`config.mk`:
```
export PLATFORM = ihp-sg13g2
export DESIGN_NAME = uart_tx
export DESIGN_NICKNAME = d
export VERILOG_FILES = /design/src/rtl/uart_pkg.sv /design/src/rtl/uart_tx.sv
export SDC_FILE = /design/constraint.sdc
export NUM_CORES = 1
export LEC_CHECK = 0
export BUFFER_PORTS_ARGS = -buffer_cell sg13g2_buf_2
export CORE_ASPECT_RATIO = 1.25
export CORE_MARGIN = 30
export CORE_UTILIZATION = 35
export CTS_BUF_LIST = sg13g2_buf_8
export CTS_CLUSTER_SIZE = 8
export DETAILED_ROUTE_END_ITERATION = 8
export SYNTH_ARGS = -nofsm -noshare
export SYNTH_HDL_FRONTEND = slang
export SYNTH_SLANG_ARGS = --single-unit
```
`constraint.sdc`:
```
create_clock -name clk -period 2.1 [get_ports clk]
set_clock_uncertainty 0.1 [all_clocks]
set_input_delay 0.21 -clock clk [delete_from_list [all_inputs] [get_ports clk]]
set_output_delay 0.21 -clock clk [all_outputs]
set_load 0.02 [all_outputs]
```
`src/rtl/uart_pkg.sv`:
```
// Shared UART definitions: frame-format defaults, FSM state encoding and
// counter sizing helpers used by both uart_tx and uart_rx.
package uart_pkg;

  localparam int NB_DATA_BITS_DEF = 8;
  localparam int OVERSAMPLE_DEF   = 16;
  localparam int SB_TICK_DEF      = 16;

  typedef enum logic [1:0] {
    ST_IDLE  = 2'd0,
    ST_START = 2'd1,
    ST_DATA  = 2'd2,
    ST_STOP  = 2'd3
  } uart_state_e;

  function automatic int max_int(input int a, input int b);
    return (a > b) ? a : b;
  endfunction

  // Counter width for values 0..n-1, never narrower than one bit.
  function automatic int cnt_width(input int n);
    return (n > 1) ? $clog2(n) : 1;
  endfunction

endpackage

```
`src/rtl/uart_tx.sv`:
```
// UART transmitter: start bit, NB_DATA_BITS data bits LSB first, one stop bit,
// all timed in baud_tick pulses.
//
// state | meaning
// IDLE  | line high, waiting for tx_start
// START | driving start bit (0) for OVERSAMPLE ticks
// DATA  | driving shift register bit 0, one bit per OVERSAMPLE ticks
// STOP  | driving stop bit (1) for SB_TICK ticks, tx_done on exit
module uart_tx
  import uart_pkg::*;
#(
  parameter int NB_DATA_BITS = NB_DATA_BITS_DEF,
  parameter int OVERSAMPLE   = OVERSAMPLE_DEF,
  parameter int SB_TICK      = SB_TICK_DEF
) (
  input  logic                    clk,
  input  logic                    i_rst,
  input  logic                    baud_tick,
  input  logic [NB_DATA_BITS-1:0] tx_data_in,
  input  logic                    tx_start,
  output logic                    tx,
  output logic                    tx_busy,
  output logic                    tx_done
);

  localparam int TICK_W = cnt_width(max_int(OVERSAMPLE, SB_TICK));
  localparam int BIT_W  = cnt_width(NB_DATA_BITS);

  localparam logic [TICK_W-1:0] OS_LAST  = TICK_W'(OVERSAMPLE - 1);
  localparam logic [TICK_W-1:0] SB_LAST  = TICK_W'(SB_TICK - 1);
  localparam logic [BIT_W-1:0]  BIT_LAST = BIT_W'(NB_DATA_BITS - 1);

  uart_state_e              state_q, state_d;
  logic [TICK_W-1:0]        tick_q, tick_d;
  logic [BIT_W-1:0]         bit_q, bit_d;
  logic [NB_DATA_BITS-1:0]  shreg_q, shreg_d;
  logic                     tx_q, tx_d;

  always_ff @(posedge clk) begin
    if (!i_rst) begin
      state_q <= ST_IDLE;
      tick_q  <= '0;
      bit_q   <= '0;
      shreg_q <= '0;
      tx_q    <= 1'b1;
    end else begin
      state_q <= state_d;
      tick_q  <= tick_d;
      bit_q   <= bit_d;
      shreg_q <= shreg_d;
      tx_q    <= tx_d;
    end
  end

  always_comb begin
    state_d = state_q;
    tick_d  = tick_q;
    bit_d   = bit_q;
    shreg_d = shreg_q;
    tx_d    = tx_q;
    tx_done = 1'b0;
    case (state_q)
      ST_IDLE: begin
        tx_d = 1'b1;
        if (tx_start) begin
          shreg_d = tx_data_in;
          tick_d  = '0;
          bit_d   = '0;
          tx_d    = 1'b0;
          state_d = ST_START;
        end
      end
      ST_START: begin
        if (baud_tick) begin
          if (tick_q == OS_LAST) begin
            tick_d  = '0;
            tx_d    = shreg_q[0];
            state_d = ST_DATA;
          end else begin
            tick_d = tick_q + TICK_W'(1);
          end
        end
      end
      ST_DATA: begin
        if (baud_tick) begin
          if (tick_q == OS_LAST) begin
            tick_d  = '0;
            shreg_d = shreg_q >> 1;
            if (bit_q == BIT_LAST) begin
              bit_d   = '0;
              tx_d    = 1'b1;
              state_d = ST_STOP;
            end else begin
              bit_d = bit_q + BIT_W'(1);
              tx_d  = shreg_d[0];
            end
          end else begin
            tick_d = tick_q + TICK_W'(1);
          end
        end
      end
      ST_STOP: begin
        if (baud_tick) begin
          if (tick_q == SB_LAST) begin
            tick_d  = '0;
            state_d = ST_IDLE;
            // Suppressed when reset lands on the final stop tick: the frame is aborted.
            tx_done = i_rst;
          end else begin
            tick_d = tick_q + TICK_W'(1);
          end
        end
      end
      default: state_d = ST_IDLE;
    endcase
  end

  assign tx      = tx_q;
  assign tx_busy = (state_q != ST_IDLE);

endmodule

```
`ihp-sg13g2_excerpts/config.mk`:
```
# From ihp-sg13g2/config.mk (excerpt)
# The design's config.mk overrides what is set with ?=.
export DONT_USE_CELLS += \
sg13g2_lgcp_1 \
sg13g2_sighold \
sg13g2_slgcp_1 \
sg13g2_dfrbp_2
export MIN_ROUTING_LAYER    ?= Metal2
export MAX_ROUTING_LAYER    ?= Metal5
```
`ihp-sg13g2_excerpts/tech.lef`:
```
# From ihp-sg13g2/lef/sg13g2_tech.lef (excerpt)
LAYER Metal1
  TYPE ROUTING ;
  DIRECTION HORIZONTAL ;
  PITCH 0.42 ;
  WIDTH 0.16 ;
END Metal1
LAYER Metal2
  TYPE ROUTING ;
  DIRECTION VERTICAL ;
  PITCH 0.48 ;
  WIDTH 0.20 ;
END Metal2
LAYER Metal3
  TYPE ROUTING ;
  DIRECTION HORIZONTAL ;
  PITCH 0.42 ;
  WIDTH 0.20 ;
END Metal3
LAYER Metal4
  TYPE ROUTING ;
  DIRECTION VERTICAL ;
  PITCH 0.48 ;
  WIDTH 0.20 ;
END Metal4
LAYER Metal5
  TYPE ROUTING ;
  DIRECTION HORIZONTAL ;
  PITCH 0.42 ;
  WIDTH 0.20 ;
END Metal5
# From ihp-sg13g2/lef/sg13g2_stdcell.lef (excerpt)
SITE CoreSite
  CLASS CORE ;
  SIZE 0.48 BY 3.78 ;
END CoreSite
```
`ihp-sg13g2_excerpts/setRC.tcl`:
```
# From ihp-sg13g2/setRC.tcl (excerpt)
# Resistance in kohm and capacitance in pF, per um of wire. Final timing uses extracted values instead.
set_layer_rc -layer Metal2 -resistance 2.53519E-03 -capacitance 1.69121E-04
set_layer_rc -layer Metal3 -resistance 1.54329E-03 -capacitance 1.82832E-04
set_layer_rc -layer Metal4 -resistance 6.31424E-04 -capacitance 1.66454E-04
set_layer_rc -layer Metal5 -resistance 6.84051E-04 -capacitance 8.57431E-05
set_wire_rc -signal -resistance 2.07259E-03 -capacitance 1.73072E-04
set_wire_rc -clock -resistance 2.48603E-03 -capacitance 1.44812E-04
```
`ihp-sg13g2_excerpts/cells.lib`:
```
/* Excerpt of the cell library that the flow read, with its values unchanged. It holds, for a
   selection of cell families, the type with the most total area after synthesis (run 1). Some cells
   of the worst setup path after layout (run 1) are included. Some of that path's arcs have their
   delay table, with only the index points near the path's slews and loads. Everything else is left
   out. */
/* ihp-sg13g2/lib/sg13g2_stdcell_typ_1p20V_25C.lib */
library (sg13g2_stdcell_typ_1p20V_25C) {
  delay_model : table_lookup;
  capacitive_load_unit (1,pf);
  leakage_power_unit : "1pW";
  time_unit : "1ns";
  voltage_unit : "1V";
  nom_temperature : 25;
  nom_voltage : 1.2;
  operating_conditions (sg13g2_stdcell_typ_1p20V_25C) {
    process : 1;
    temperature : 25;
    voltage : 1.2;
  }
  lu_table_template (TIMING_DELAY_7x7ds1) {
    variable_1 : input_net_transition;
    variable_2 : total_output_net_capacitance;
  }
  cell (sg13g2_and4_1) {
    area : 14.5152;
    pin (X) {
      direction : "output";
      function : "(A*B*C*D)";
      timing () {
        related_pin : "C";
        timing_sense : positive_unate;
        timing_type : combinational;
        cell_rise (TIMING_DELAY_7x7ds1) {
          index_1 ("0.0186, 0.0966");
          index_2 ("0.001, 0.0234");
          values ( \
            "0.135677, 0.218892", \
            "0.163985, 0.247489" \
          );
        }
      }
    }
    pin (A) {
      direction : "input";
      capacitance : 0.00236977;
    }
    pin (B) {
      direction : "input";
      capacitance : 0.00249579;
    }
    pin (C) {
      direction : "input";
      capacitance : 0.00249119;
    }
    pin (D) {
      direction : "input";
      capacitance : 0.00249915;
    }
  }
  cell (sg13g2_buf_2) {
    area : 9.072;
    pin (X) {
      direction : "output";
      function : "A";
      timing () {
        related_pin : "A";
        timing_sense : positive_unate;
        timing_type : combinational;
        cell_rise (TIMING_DELAY_7x7ds1) {
          index_1 ("0.0966, 0.174");
          index_2 ("0.001, 0.0468");
          values ( \
            "0.0935084, 0.164723", \
            "0.117733, 0.190429" \
          );
        }
      }
    }
    pin (A) {
      direction : "input";
      capacitance : 0.00261926;
    }
  }
  cell (sg13g2_dfrbpq_1) {
    area : 48.9888;
    cell_leakage_power : 510.516;
    pin (Q) {
      direction : "output";
      function : "IQ";
      timing () {
        related_pin : "CLK";
        timing_sense : non_unate;
        timing_type : rising_edge;
        cell_rise (TIMING_DELAY_7x7ds1) {
          index_1 ("0.0186, 0.0966, 0.174");
          index_2 ("0.001, 0.0234");
          values ( \
            "0.156312, 0.221556", \
            "0.193883, 0.259702", \
            "0.219552, 0.28525" \
          );
        }
      }
    }
    pin (CLK) {
      direction : "input";
      capacitance : 0.00276968;
    }
    pin (D) {
      direction : "input";
      capacitance : 0.00141962;
    }
    pin (RESET_B) {
      direction : "input";
      capacitance : 0.00508666;
    }
    ff (IQ,IQN) {
      clear : "RESET_B'";
      clocked_on : "CLK";
      next_state : "D";
    }
  }
  cell (sg13g2_mux2_1) {
    area : 18.144;
    cell_leakage_power : 246.339;
    pin (X) {
      direction : "output";
      function : "(!S*A0)+(S*A1)";
    }
    pin (A0) {
      direction : "input";
      capacitance : 0.00278055;
    }
    pin (A1) {
      direction : "input";
      capacitance : 0.00288461;
    }
    pin (S) {
      direction : "input";
      capacitance : 0.00505031;
    }
  }
  cell (sg13g2_nand3_1) {
    area : 9.072;
    pin (Y) {
      direction : "output";
      function : "!(A*B*C)";
      timing () {
        related_pin : "C";
        timing_sense : negative_unate;
        timing_type : combinational;
        cell_fall (TIMING_DELAY_7x7ds1) {
          index_1 ("0.0186, 0.0966, 0.174");
          index_2 ("0.001, 0.0234, 0.039");
          values ( \
            "0.0571511, 0.192513, 0.285443", \
            "0.0828929, 0.223763, 0.317191", \
            "0.099889, 0.250183, 0.344842" \
          );
        }
      }
    }
    pin (A) {
      direction : "input";
      capacitance : 0.00287977;
    }
    pin (B) {
      direction : "input";
      capacitance : 0.00300949;
    }
    pin (C) {
      direction : "input";
      capacitance : 0.00297917;
    }
  }
  cell (sg13g2_nor3_1) {
    area : 9.072;
    cell_leakage_power : 95.0841;
    pin (Y) {
      direction : "output";
      function : "!(A+B+C)";
      timing () {
        related_pin : "C";
        timing_sense : negative_unate;
        timing_type : combinational;
        cell_rise (TIMING_DELAY_7x7ds1) {
          index_1 ("0.174, 0.3294, 0.6408");
          index_2 ("0.001, 0.0234");
          values ( \
            "0.0963977, 0.315647", \
            "0.11943, 0.375461", \
            "0.152682, 0.473243" \
          );
        }
      }
    }
    pin (A) {
      direction : "input";
      capacitance : 0.00301098;
    }
    pin (B) {
      direction : "input";
      capacitance : 0.00302226;
    }
    pin (C) {
      direction : "input";
      capacitance : 0.00289876;
    }
  }
}
```
Word level (Yosys, flattened, before mapping)

Index checks and enable logic that the tools add are counted.

Logic and storage cells: 62
Bits in registers: 18

Add/sub/neg operators: 2
Mux-type cells: 32
Equality and inequality tests: 14
Reduce and logical (&&, ||, !) cells: 9

Operators by type and width:

| kind                  | number |
|---|---|
| $mux W8               | 3 |
| $mux W2               | 8 |
| $ne A2 B2 Y1 const B  | 8 |
| $pmux W8 S2           | 1 |
| $mux W3               | 4 |
| $mux W4               | 3 |
| $mux W1               | 9 |
| $pmux W2 S4           | 1 |
| $pmux W4 S2           | 1 |
| $reduce_and A8 Y1     | 1 |
| $pmux W3 S2           | 1 |
| $reduce_and A5 Y1     | 1 |
| $add A4 B1 Y4 const B | 1 |
| $eq A2 B2 Y1 const B  | 2 |
| $eq A4 B4 Y1 const B  | 1 |
| $reduce_and A4 Y1     | 1 |
| $reduce_bool A2 Y1    | 2 |
| $add A3 B1 Y3 const B | 1 |
| $eq A3 B3 Y1 const B  | 1 |
| $pmux W1 S3           | 1 |
| $reduce_bool A3 Y1    | 1 |
| $reduce_or A3 Y1      | 1 |
| $eq A2 B1 Y1 const B  | 1 |
| $logic_not A2 Y1      | 1 |
| 2 further kinds       | 2 |

Longest topological paths before layout

Gate-level depths: netlist (run 1).

Depth in word-level cells: 5
Depth in mapped cells: 6

Least setup slack after synthesis (run 1)

Ideal clock, no wire load.

Path type: register -> output
Start point: register tick_q[0]
End point: output tx_done
Arrival: 0.828 ns
Buffers on the path: 0
Required time: 1.790 ns
Path slack: 0.962 ns
Stages on the path, launching flop included: 4
Path through: dfrbpq_1 -> and4_1 -> nand3_1 -> nor3_1

Longest elaborated chain between the ends: 4

Ends and longest elaborated chain:

| what                   | line           | text |
|---|---|---|
| start, declared        | uart_tx.sv:34  | `logic [TICK_W-1:0] tick_q, tick_d;` |
| start signal, assigned | uart_tx.sv:48  | `tick_q <= tick_d;` |
| $eq A4 B4 Y1           | uart_tx.sv:104 | `if (tick_q == SB_LAST) begin` |
| $mux W1                | uart_tx.sv:104 |  |
| $mux W1                | uart_tx.sv:103 | `if (baud_tick) begin` |
| $mux W1                | uart_tx.sv:62  | `case (state_q)` |
| end, declared          | uart_tx.sv:23  | `output logic tx_done` |

Every way passes these cells.

Worst setup path in the final report (run 1)

Start point: register tick_q[1]
End point: output tx_done

The elaborated chain is that of the path after synthesis.

The excerpt's cells in the synthesized netlist (run 1)

Cells by type:

| library cell     | number | area of all instances (sq um) |
|---|---|---|
| dfrbpq_1         | 18     | 881.8 |
| nor3_1           | 15     | 136.1 |
| mux2_1           | 7      | 127.0 |
| nand3_1          | 6      | 54.4 |
| and4_1           | 1      | 14.5 |
| buf_2            | 1      | 9.1 |
| other types (24) | 71     | 687.5 |
| total            | 119    | 1910.4 |

Cell delays on the worst setup path of the routed design (run 1)

Loads are pin plus wire capacitance. Wire resistance can move a delay away from a plain table lookup.

Path type: register -> output
Clock arrival at the launching flip-flop: 0.1381 ns

Arcs:

| library cell | pins     | transitions  | input wire delay (ns) | input slew (ns) | load (pF) | arc delay (ns) | output arrival (ns) |
|---|---|---|---|---|---|---|---|
| dfrbpq_1     | CLK to Q | rise to rise | 0.0000                | 0.0251          | 0.0199    | 0.2144         | 0.3525 |
| and4_1       | C to X   | rise to rise | 0.0002                | 0.0881          | 0.0228    | 0.2419         | 0.5945 |
| nand3_1      | C to Y   | rise to fall | 0.0003                | 0.1134          | 0.0192    | 0.2025         | 0.7974 |
| nor3_1       | C to Y   | fall to rise | 0.0001                | 0.1889          | 0.0041    | 0.1290         | 0.9266 |
| buf_2        | A to X   | rise to rise | 0.0000                | 0.1133          | 0.0234    | 0.1335         | 1.0601 |

Arrival: 1.0606 ns
Required time: 1.7900 ns
Path slack: 0.7294 ns

==> results of run 1 <==
## cells in the final DEF, fill, tap and decap left out, drive strengths merged, types with 5 or more instances in the layout
cell type   n
dfrbpq     18
tiehi      18
inv         8
nor3       15
buf        26
nand2       5
mux2        7
a21oi      11
o21ai       8
nor2       10
nand3       6
## per-stage QoR
step	cells	cell area, sq um
final	158	2260
after global routing	158	2260
after CTS	158	2260
after detailed placement	151	2130
after global placement	151	2130
after floorplan	136	2030
## cells by family after synthesis
family | after synthesis
DFF | 18
xor gates and xnor gates | 1
other | 1
AOI/OAI and AO/OA | 24
and+or+nand+nor | 56
muxes | 7
buffers and inverters | 12
## power by group through the flow
stage                     logic, uW  registers (uW)  clock network (uW)
final                          54.5             487                 271
after global routing           61.4             489                 291
after CTS                      54.6             487                 278
after detailed placement       54.3             491                   0
after global placement         53.1             490                   0
after floorplan                39.0             488                   0
## sequential cells by signal (all words and copies together), names as in the netlist
register  flops
shreg_q       8
tick_q        4
state_q       2
bit_q         3
tx            1
## layout make-up
class / count / share of cell area, %
Clock buffer: 5 / 5.23
Clock inverter: 2 / 0.483
Inverter: 6 / 1.45
Multi-Input combinational cell: 88 / 40.1
Sequential cell: 18 / 39.1
Tie cell: 18 / 5.79
Timing Repair Buffer: 21 / 7.88
## per-layer routing
layer / vias up / track usage [%] / share of wire [%]
Metal5: - / 0 / 0
Metal4: 0 / 0 / 2.0
Metal3: 16 / 4.84 / 46
Metal2: 375 / 7.04 / 52
Metal1: 496 / - / -
## final timing paths
kind	from	end	slack, ns	cells past startpoint
max	tick_q[1]	tx_done	0.73	4
min	i_rst	tx	0.13	2
max reg2reg	state_q[1]	bit_q[1]	0.84	6
min reg2reg	bit_q[2]	bit_q[2]	0.21	2
==> impl_metrics.tcl, run 1 <==
set metrics [dict create \
    status "complete, no violations" \
    synthMostInstantiatedCell "dfrbpq_1" \
    rows 21 \
    seqPwrFrac_pct 59.9 \
    gp_congestion 0.493 \
    drtIter0Drc 59 \
    grt_pass1_vias 931 \
    grt_pass1_wl_mm 5.60 \
    track_usage_pct 2.91 \
    clk_pin_slew_ns 0.03 \
    holdWs_ns 0.130 \
    cpLargestDelayFamily "simple AND/OR/NAND/NOR gates" \
    synth_top_area_share_pct 46.2 \
    hpwl_mm 2.68 \
    wl_metal3_mm 1.57 \
    worstPathRequired_ns 1.79 \
    syn_avg_cell_area_sq_um 16.1 \
    io_buffers 14 \
    yosysUniqueCellTypes 30 \
    end_kind "primary output" \
    synth_commonest_cells "18 x dfrbpq_1, 15 x nor3_1, 11 x a21oi_1, 8 x o21ai_1" \
    setup_viol 0 \
    max_freq_mhz 730 \
    p_switching_uw 130 \
    die_area_sq_mm 0.0180 \
    synth_top_flop_cell "dfrbpq_1" \
    routedWlPerCell_um 21.8 \
    yosysSeqAreaShare_pct 46.2 \
    multiInputGateArea_sq_um 904 \
    io_pins 15 \
    slew_headroom_pct 87.0 \
    tap_cells 0 \
    synth_simple_gate_area_share_pct 27.7 \
    initial_core_util_pct 36.6 \
    metal4WireLength_um 68 \
    antenna_found_initial 0 \
    postCtsSetupBuffers 0 \
    cpPeakStageDelay_ns 0.24 \
    grt_max_degree 9 \
    antenna_cells 0 \
    syn2layout_area_growth_pct 18.0 \
    cts_tree "built" \
    cts.sinks 18 \
    cts_buffers 5 \
    power.leakage_uw 0.190 \
    place_ws_ns 0.813 \
    synth_comb_area_leader "simple AND/OR/NAND/NOR gates" \
    fill_cells 345 \
    die-height_um 143 \
    fin_total_pwr_uw 813 \
    synth_area_sq_mm 0.00191 \
    timing.final.ws_setup_ns 0.729 \
    drv_fanout 0 \
    grt_overflow 0 \
    synth-xor-area-share_pct 0.760 \
    power_density_mw_per_mm2 360 \
    maxCapViolCount 0 \
    fin_setup_tns_ns 0 \
    vias 887 \
    syn-instance-count 119 \
    register_area_sq_um 882 \
    first_pass_iters 4 \
    final_nets 170 \
    ys_top_cells_by_area "dfrbpq_1 46%, nor3_1 7.1%, mux2_1 6.6%, a21oi_1 5.2%, o21ai_1 3.8%" \
    tightest_slew_ns 0.326 \
    htreeDepth 2 \
    post-route-drc-count 0 \
    peakVddDrop_mv 4.55 \
    core_area_sq_mm 0.00522 \
    via_per_inst 5.61 \
    cp-start-kind "flop" \
    crit_fanout 5 \
    cts_resized 0 \
    synth_compound_area_share_pct 12.2 \
    min_period_ns 1.37 \
    p_comb_share_pct 6.7 \
    drv_slew 0 \
    sw_frac_of_total_pct 16.0 \
    crit_arrival_ns 1.06 \
    metal2Wirelength_mm 1.81 \
    fin_util_pct 43.2 \
    internal-power_uw 682 \
    holdBufCountCts 0 \
    crit_type "reg2out" \
    cp_cell_sequence "and4_1 > nand3_1 > nor3_1 > buf_2" \
    die_width_um 126 \
    yosysTopAreaCell "dfrbpq_1" \
    crit_slowest_cell "and4_1" \
    drive_gt1_share_pct 15.2 \
    power.share.clock_pct 33.4 \
    yosys_warnings 1 \
    synth_mux_area_share_pct 6.65 \
    rsz0062_at_grt "no" \
    crit_buf_inv 1 \
    root_buffer "buf_8" \
    synth_seq_cells 18 \
    hp-class "in2reg" \
    clock_latency_ns 0.14 \
    cts_buffer_depth 2 \
    period_share_pct 65.3 \
    wirelength_mm 3.45 \
    postRouteAntennaNets 0 \
    hold_viol 0 \
]
Power figures use the tool's default switching activity.
==> run 2: changes to the inputs <==
==> constraint.sdc (replaced) <==
create_clock -name clk -period 1.4 [get_ports clk]
set_clock_uncertainty 0.1 [all_clocks]
set_input_delay 0.14 -clock clk [delete_from_list [all_inputs] [get_ports clk]]
set_output_delay 0.14 -clock clk [all_outputs]
set_load 0.02 [all_outputs]
==> run 2 against run 1 <==
Against the previous run:
- critical path depth stayed put
- clock power up 51%
- die area is the same
- count of clock-buffer cells in the layout did not move
- non-clock buffer count unchanged
- critical endpoint unchanged
- largest cell class unchanged
==> impl_metrics.tcl, run 2 (synthesized netlist as in run 1, its figures left out) <==
set metrics [dict create \
    postCtsSetupBuffers 0 \
    final_cell_mix "18 x dfrbpq_1, 18 x tiehi, 15 x nor3_1" \
    seqPwrFrac_pct 59.9 \
    p_comb_share_pct 6.7 \
    power.share.clock_pct 33.4 \
    die_width_um 126 \
    cp-start-kind "flop" \
    maxCapViolCount 0 \
    htreeDepth 2 \
    finalInstanceArea_sq_mm 0.00226 \
    cts_tree "built" \
    tap_cells 0 \
    cts_buffers 5 \
    crit_type "reg2out" \
    post-route-drc-count 0 \
    metal2Wirelength_mm 1.68 \
    fill_cells 335 \
    grt_pass1_vias 929 \
    track_usage_pct 2.85 \
    clock_latency_ns 0.14 \
    min_period_ns 1.32 \
    grt_pass1_wl_mm 5.52 \
    power.leakage_uw 0.194 \
    cts_resized 0 \
    crit_fanout 5 \
    holdBufCountCts 0 \
    period_share_pct 94.0 \
    largest_reg_flops 8 \
    io_pins 15 \
    die_area_sq_mm 0.0180 \
    slew_headroom_pct 88.2 \
    routedWlPerCell_um 21.6 \
    grt_max_degree 9 \
    holdWs_ns 0.0610 \
    die-height_um 143 \
    antenna_cells 0 \
    drtIter0Drc 57 \
    fin_setup_tns_ns 0 \
    hold_viol 0 \
    power_density_mw_per_mm2 541 \
    tightest_slew_ns 0.297 \
    drv_slew 0 \
    placed_area_sq_mm 0.00213 \
    rows 21 \
    final_nets 170 \
    core_area_sq_mm 0.00522 \
    setup_viol 0 \
    end_kind "primary output" \
    clk_pin_slew_ns 0.02 \
    wl_metal3_mm 1.64 \
    p_switching_uw 197 \
    rsz0062_at_grt "no" \
    vias 927 \
    wirelength_mm 3.41 \
    crit_arrival_ns 1.08 \
    sw_frac_of_total_pct 16.1 \
    gp_congestion 0.493 \
    internal-power_uw 1020 \
    drv_fanout 0 \
    max_freq_mhz 760 \
    r2r_slack_ns 0.22 \
    io_buffers 14 \
    syn2layout_area_growth_pct 18.0 \
    postRouteAntennaNets 0 \
    via_per_inst 5.87 \
    grt_overflow 0 \
    root_buffer "buf_8" \
    top_regs "shreg_q: 8 flops, tick_q: 4 flops, bit_q: 3 flops" \
    first_pass_iters 4 \
    antenna_found_initial 0 \
    peakVddDrop_mv 4.35 \
    worstPathRequired_ns 1.16 \
    status "complete, no violations" \
    drive_gt1_share_pct 15.2 \
    cts_buffer_depth 2 \
    initial_core_util_pct 36.6 \
    largest_register "shreg_q" \
    cts.sinks 18 \
    hpwl_mm 2.66 \
    metal4WireLength_um 96 \
    hp-class "in2reg" \
]
[run 2: worst paths after layout]
| path | startpoint | end | cells after the start |
|---|---|---|---|
| max | tick_q[1] | tx_done | 4 |
| min | i_rst | tx | 2 |
| max reg2reg | tick_q[1] | shreg_q[6] | 5 |
| min reg2reg | shreg_q[7] | shreg_q[7] | 2 |
[run 2: worst max-delay path, cell delays in order (launching register included)]
cell and delay (ns):
dfrbpq_1 0.21, and4_1 0.24, nand3_1 0.23, nor3_1 0.13, buf_2 0.13
[run 2: power by group through the flow]
stage / Combinational, uW / Clock [uW] / Sequential (uW)
6_report: 81.8 / 408 / 731
5_1_grt: 91.1 / 442 / 733
4_1_cts: 81.4 / 420 / 731
3_5_place_dp: 80.9 / 0 / 737
3_3_place_gp: 79.2 / 0 / 736
2_1_floorplan: 58.5 / 0 / 733
[run 2: stage by stage]
stage / instances / utilization (%) / power (uW) / worst slack, ns
2_1_floorplan: 136 / - / 791 / 0.332
4_1_cts: 158 / 43.2 / 1230 / 0.101
5_1_grt: 158 / 43.2 / 1270 / 0.0275
3_5_place_dp: 151 / 40.7 / 817 / 0.235
6_report: 158 / 43.2 / 1220 / 0.0844
3_3_place_gp: 151 / 40.7 / 815 / 0.238
[run 2: area by class of cell]
type	instances	area (sq um)	area share (%)
Inverter	6	32.7	1.45
Clock buffer	5	118	5.23
Multi-Input combinational cell	88	904	40.1
Timing Repair Buffer	21	178	7.88
Tie cell	18	131	5.79
Clock inverter	2	10.9	0.483
Sequential cell	18	882	39.1
[run 2: routing by layer]
| metal | GRT usage [%] | share of wire (%) |
|---|---|---|
| Metal5 | 0 | 0 |
| Metal4 | 0 | 2.8 |
| Metal3 | 4.82 | 48 |
| Metal2 | 6.80 | 49 |
==> run 3: changes to the inputs <==
--- a/config.mk
+++ b/config.mk
@@ -5,13 +5,13 @@
 export SDC_FILE = /design/constraint.sdc
 export NUM_CORES = 1
 export LEC_CHECK = 0
-export BUFFER_PORTS_ARGS = -buffer_cell sg13g2_buf_2
 export CORE_ASPECT_RATIO = 1.25
-export CORE_MARGIN = 30
+export CORE_MARGIN = 24
 export CORE_UTILIZATION = 35
 export CTS_BUF_LIST = sg13g2_buf_8
 export CTS_CLUSTER_SIZE = 8
 export DETAILED_ROUTE_END_ITERATION = 8
+export DONT_BUFFER_PORTS = 1
 export SYNTH_ARGS = -nofsm -noshare
 export SYNTH_HDL_FRONTEND = slang
 export SYNTH_SLANG_ARGS = --single-unit
==> run 3 against run 2 <==
Against the previous run:
- via count shrank 3.9%
- count of clock-buffer cells in the layout is the same
- combinational power shrank 16%
- die area shrank 17%
- sequential share of layout area grew 1.6 points
- total power shrank 0.74%
- clock power is essentially flat
==> impl_metrics.tcl, run 3 (synthesized netlist as in run 1, its figures left out) <==
set metrics [dict create \
    place_ws_ns 0.234 \
    worstHoldPathCells 2 \
    htreeDepth 2 \
    drv_fanout 0 \
    final_cell_mix "18 x dfrbpq_1, 18 x tiehi, 15 x nor3_1" \
    status "complete, no violations" \
    clk_pin_slew_ns 0.03 \
    drive_gt1_share_pct 7.43 \
    top_regs "shreg_q: 8 flops, tick_q: 4 flops, bit_q: 3 flops" \
    die_width_um 114 \
    core_area_sq_mm 0.00522 \
    routedWlPerCell_um 23.2 \
    antenna_cells 0 \
    slew_headroom_pct 87.6 \
    io_pins 15 \
    gp_congestion 0.467 \
    min_period_ns 1.30 \
    postRouteAntennaNets 0 \
    via_per_inst 6.02 \
    fin_setup_tns_ns 0 \
    cts.sinks 18 \
    drtIter0Drc 80 \
    grt_max_degree 9 \
    antenna_found_initial 0 \
    reg2reg_depth 6 \
    largest_register "shreg_q" \
    io_buffers 0 \
    maxCapViolCount 0 \
    metal4WireLength_um 57 \
    grt_pass1_vias 848 \
    setup_viol 0 \
    cts_buffer_depth 2 \
    track_usage_pct 3.38 \
    drv_slew 0 \
    rsz0062_at_grt "no" \
    tightest_slew_ns 0.310 \
    first_pass_iters 4 \
    hold_viol 0 \
    power.leakage_uw 0.199 \
    metal2Wirelength_mm 1.76 \
    tap_cells 0 \
    die_area_sq_mm 0.0149 \
    crit_fanout 6 \
    post-route-drc-count 0 \
    timing.final.ws_setup_ns 0.0956 \
    hp-class "in2reg" \
    end_kind "primary output" \
    worstPathRequired_ns 1.16 \
    hpwl_mm 2.71 \
    wl_metal3_mm 1.61 \
    crit_arrival_ns 1.06 \
    initial_core_util_pct 36.6 \
    syn2layout_area_growth_pct 13.5 \
    max_freq_mhz 767 \
    root_buffer "buf_8" \
    crit_type "reg2out" \
    cts_tree "built" \
    cp-start-kind "flop" \
    period_share_pct 93.2 \
    wirelength_mm 3.43 \
    grt_pass1_wl_mm 5.38 \
    power_density_mw_per_mm2 559 \
    holdWs_ns 0.0144 \
    cts_buffers 5 \
    largest_reg_flops 8 \
    cts_resized 0 \
    peakVddDrop_mv 4.34 \
    hp-start "i_rst" \
    r2r-start "state_q[1]" \
    critPathLaunch "tick_q[0]" \
    rows 21 \
    vias 891 \
    grt_overflow 0 \
    final_nets 160 \
    clock_latency_ns 0.14 \
    die-height_um 131 \
]
[run 3: changes by cell type in the layout (fill, tap and decap cells not counted)]
cell / previous run / this run
dlygate4sd3_1: 0 / 1
buf_1: 7 / 9
buf_2: 14 / 1
[run 3: worst max-delay path: stages (launching register included)]
cell and delay (ns):
dfrbpq_1 0.22, and4_1 0.24, nand3_1 0.18, nor3_1 0.12
buf_1 0.15
[run 3: report_power, final]
part | internal, uW | switching (uW)
clock network | 267 | 143
logic | 28.7 | 40.0
registers | 721 | 12.6
total | 1020 | 195
[run 3: stage by stage]
stage                     cells  utilization (%)  instance area (sq um)  power [uW]
final                       148             41.5                   2170        1210
after global routing        148             41.5                   2170        1250
after CTS                   146             41.3                   2150        1220
after detailed placement    138             38.5                   2010         804
after global placement      138             38.5                   2010         800
after floorplan             136                -                   2030         791
[run 3: layer usage]
layer | part of all wire (%) | vias up | GRT usage, %
Metal5 | 0 | - | 0
Metal4 | 1.7 | 0 | 0
Metal1 | - | 476 | -
Metal3 | 47 | 16 | 5.75
Metal2 | 51 | 399 | 7.96
[run 3: worst paths after layout]
kind,end,slack [ns]
min,bit_q[1],0.01
max,tx_done,0.1
min reg2reg,bit_q[2],0.20
max reg2reg,tick_q[2],0.22
[run 3: repair_timing]
item	CTS	global route
setup endpoints to repair	0	1
hold buffers	1	0
endpoints found under the hold margin	2	0
setup buffers	0	2
[run 3: cell type report]
cell class                      instances  area (sq um)
Sequential cell                        18           882
Fill cell                             330          3050
Tie cell                               18           131
Clock inverter                          2          10.9
Inverter                                6          32.7
Timing Repair Buffer                   11          90.7
Multi-Input combinational cell         88           904
Clock buffer                            5           118
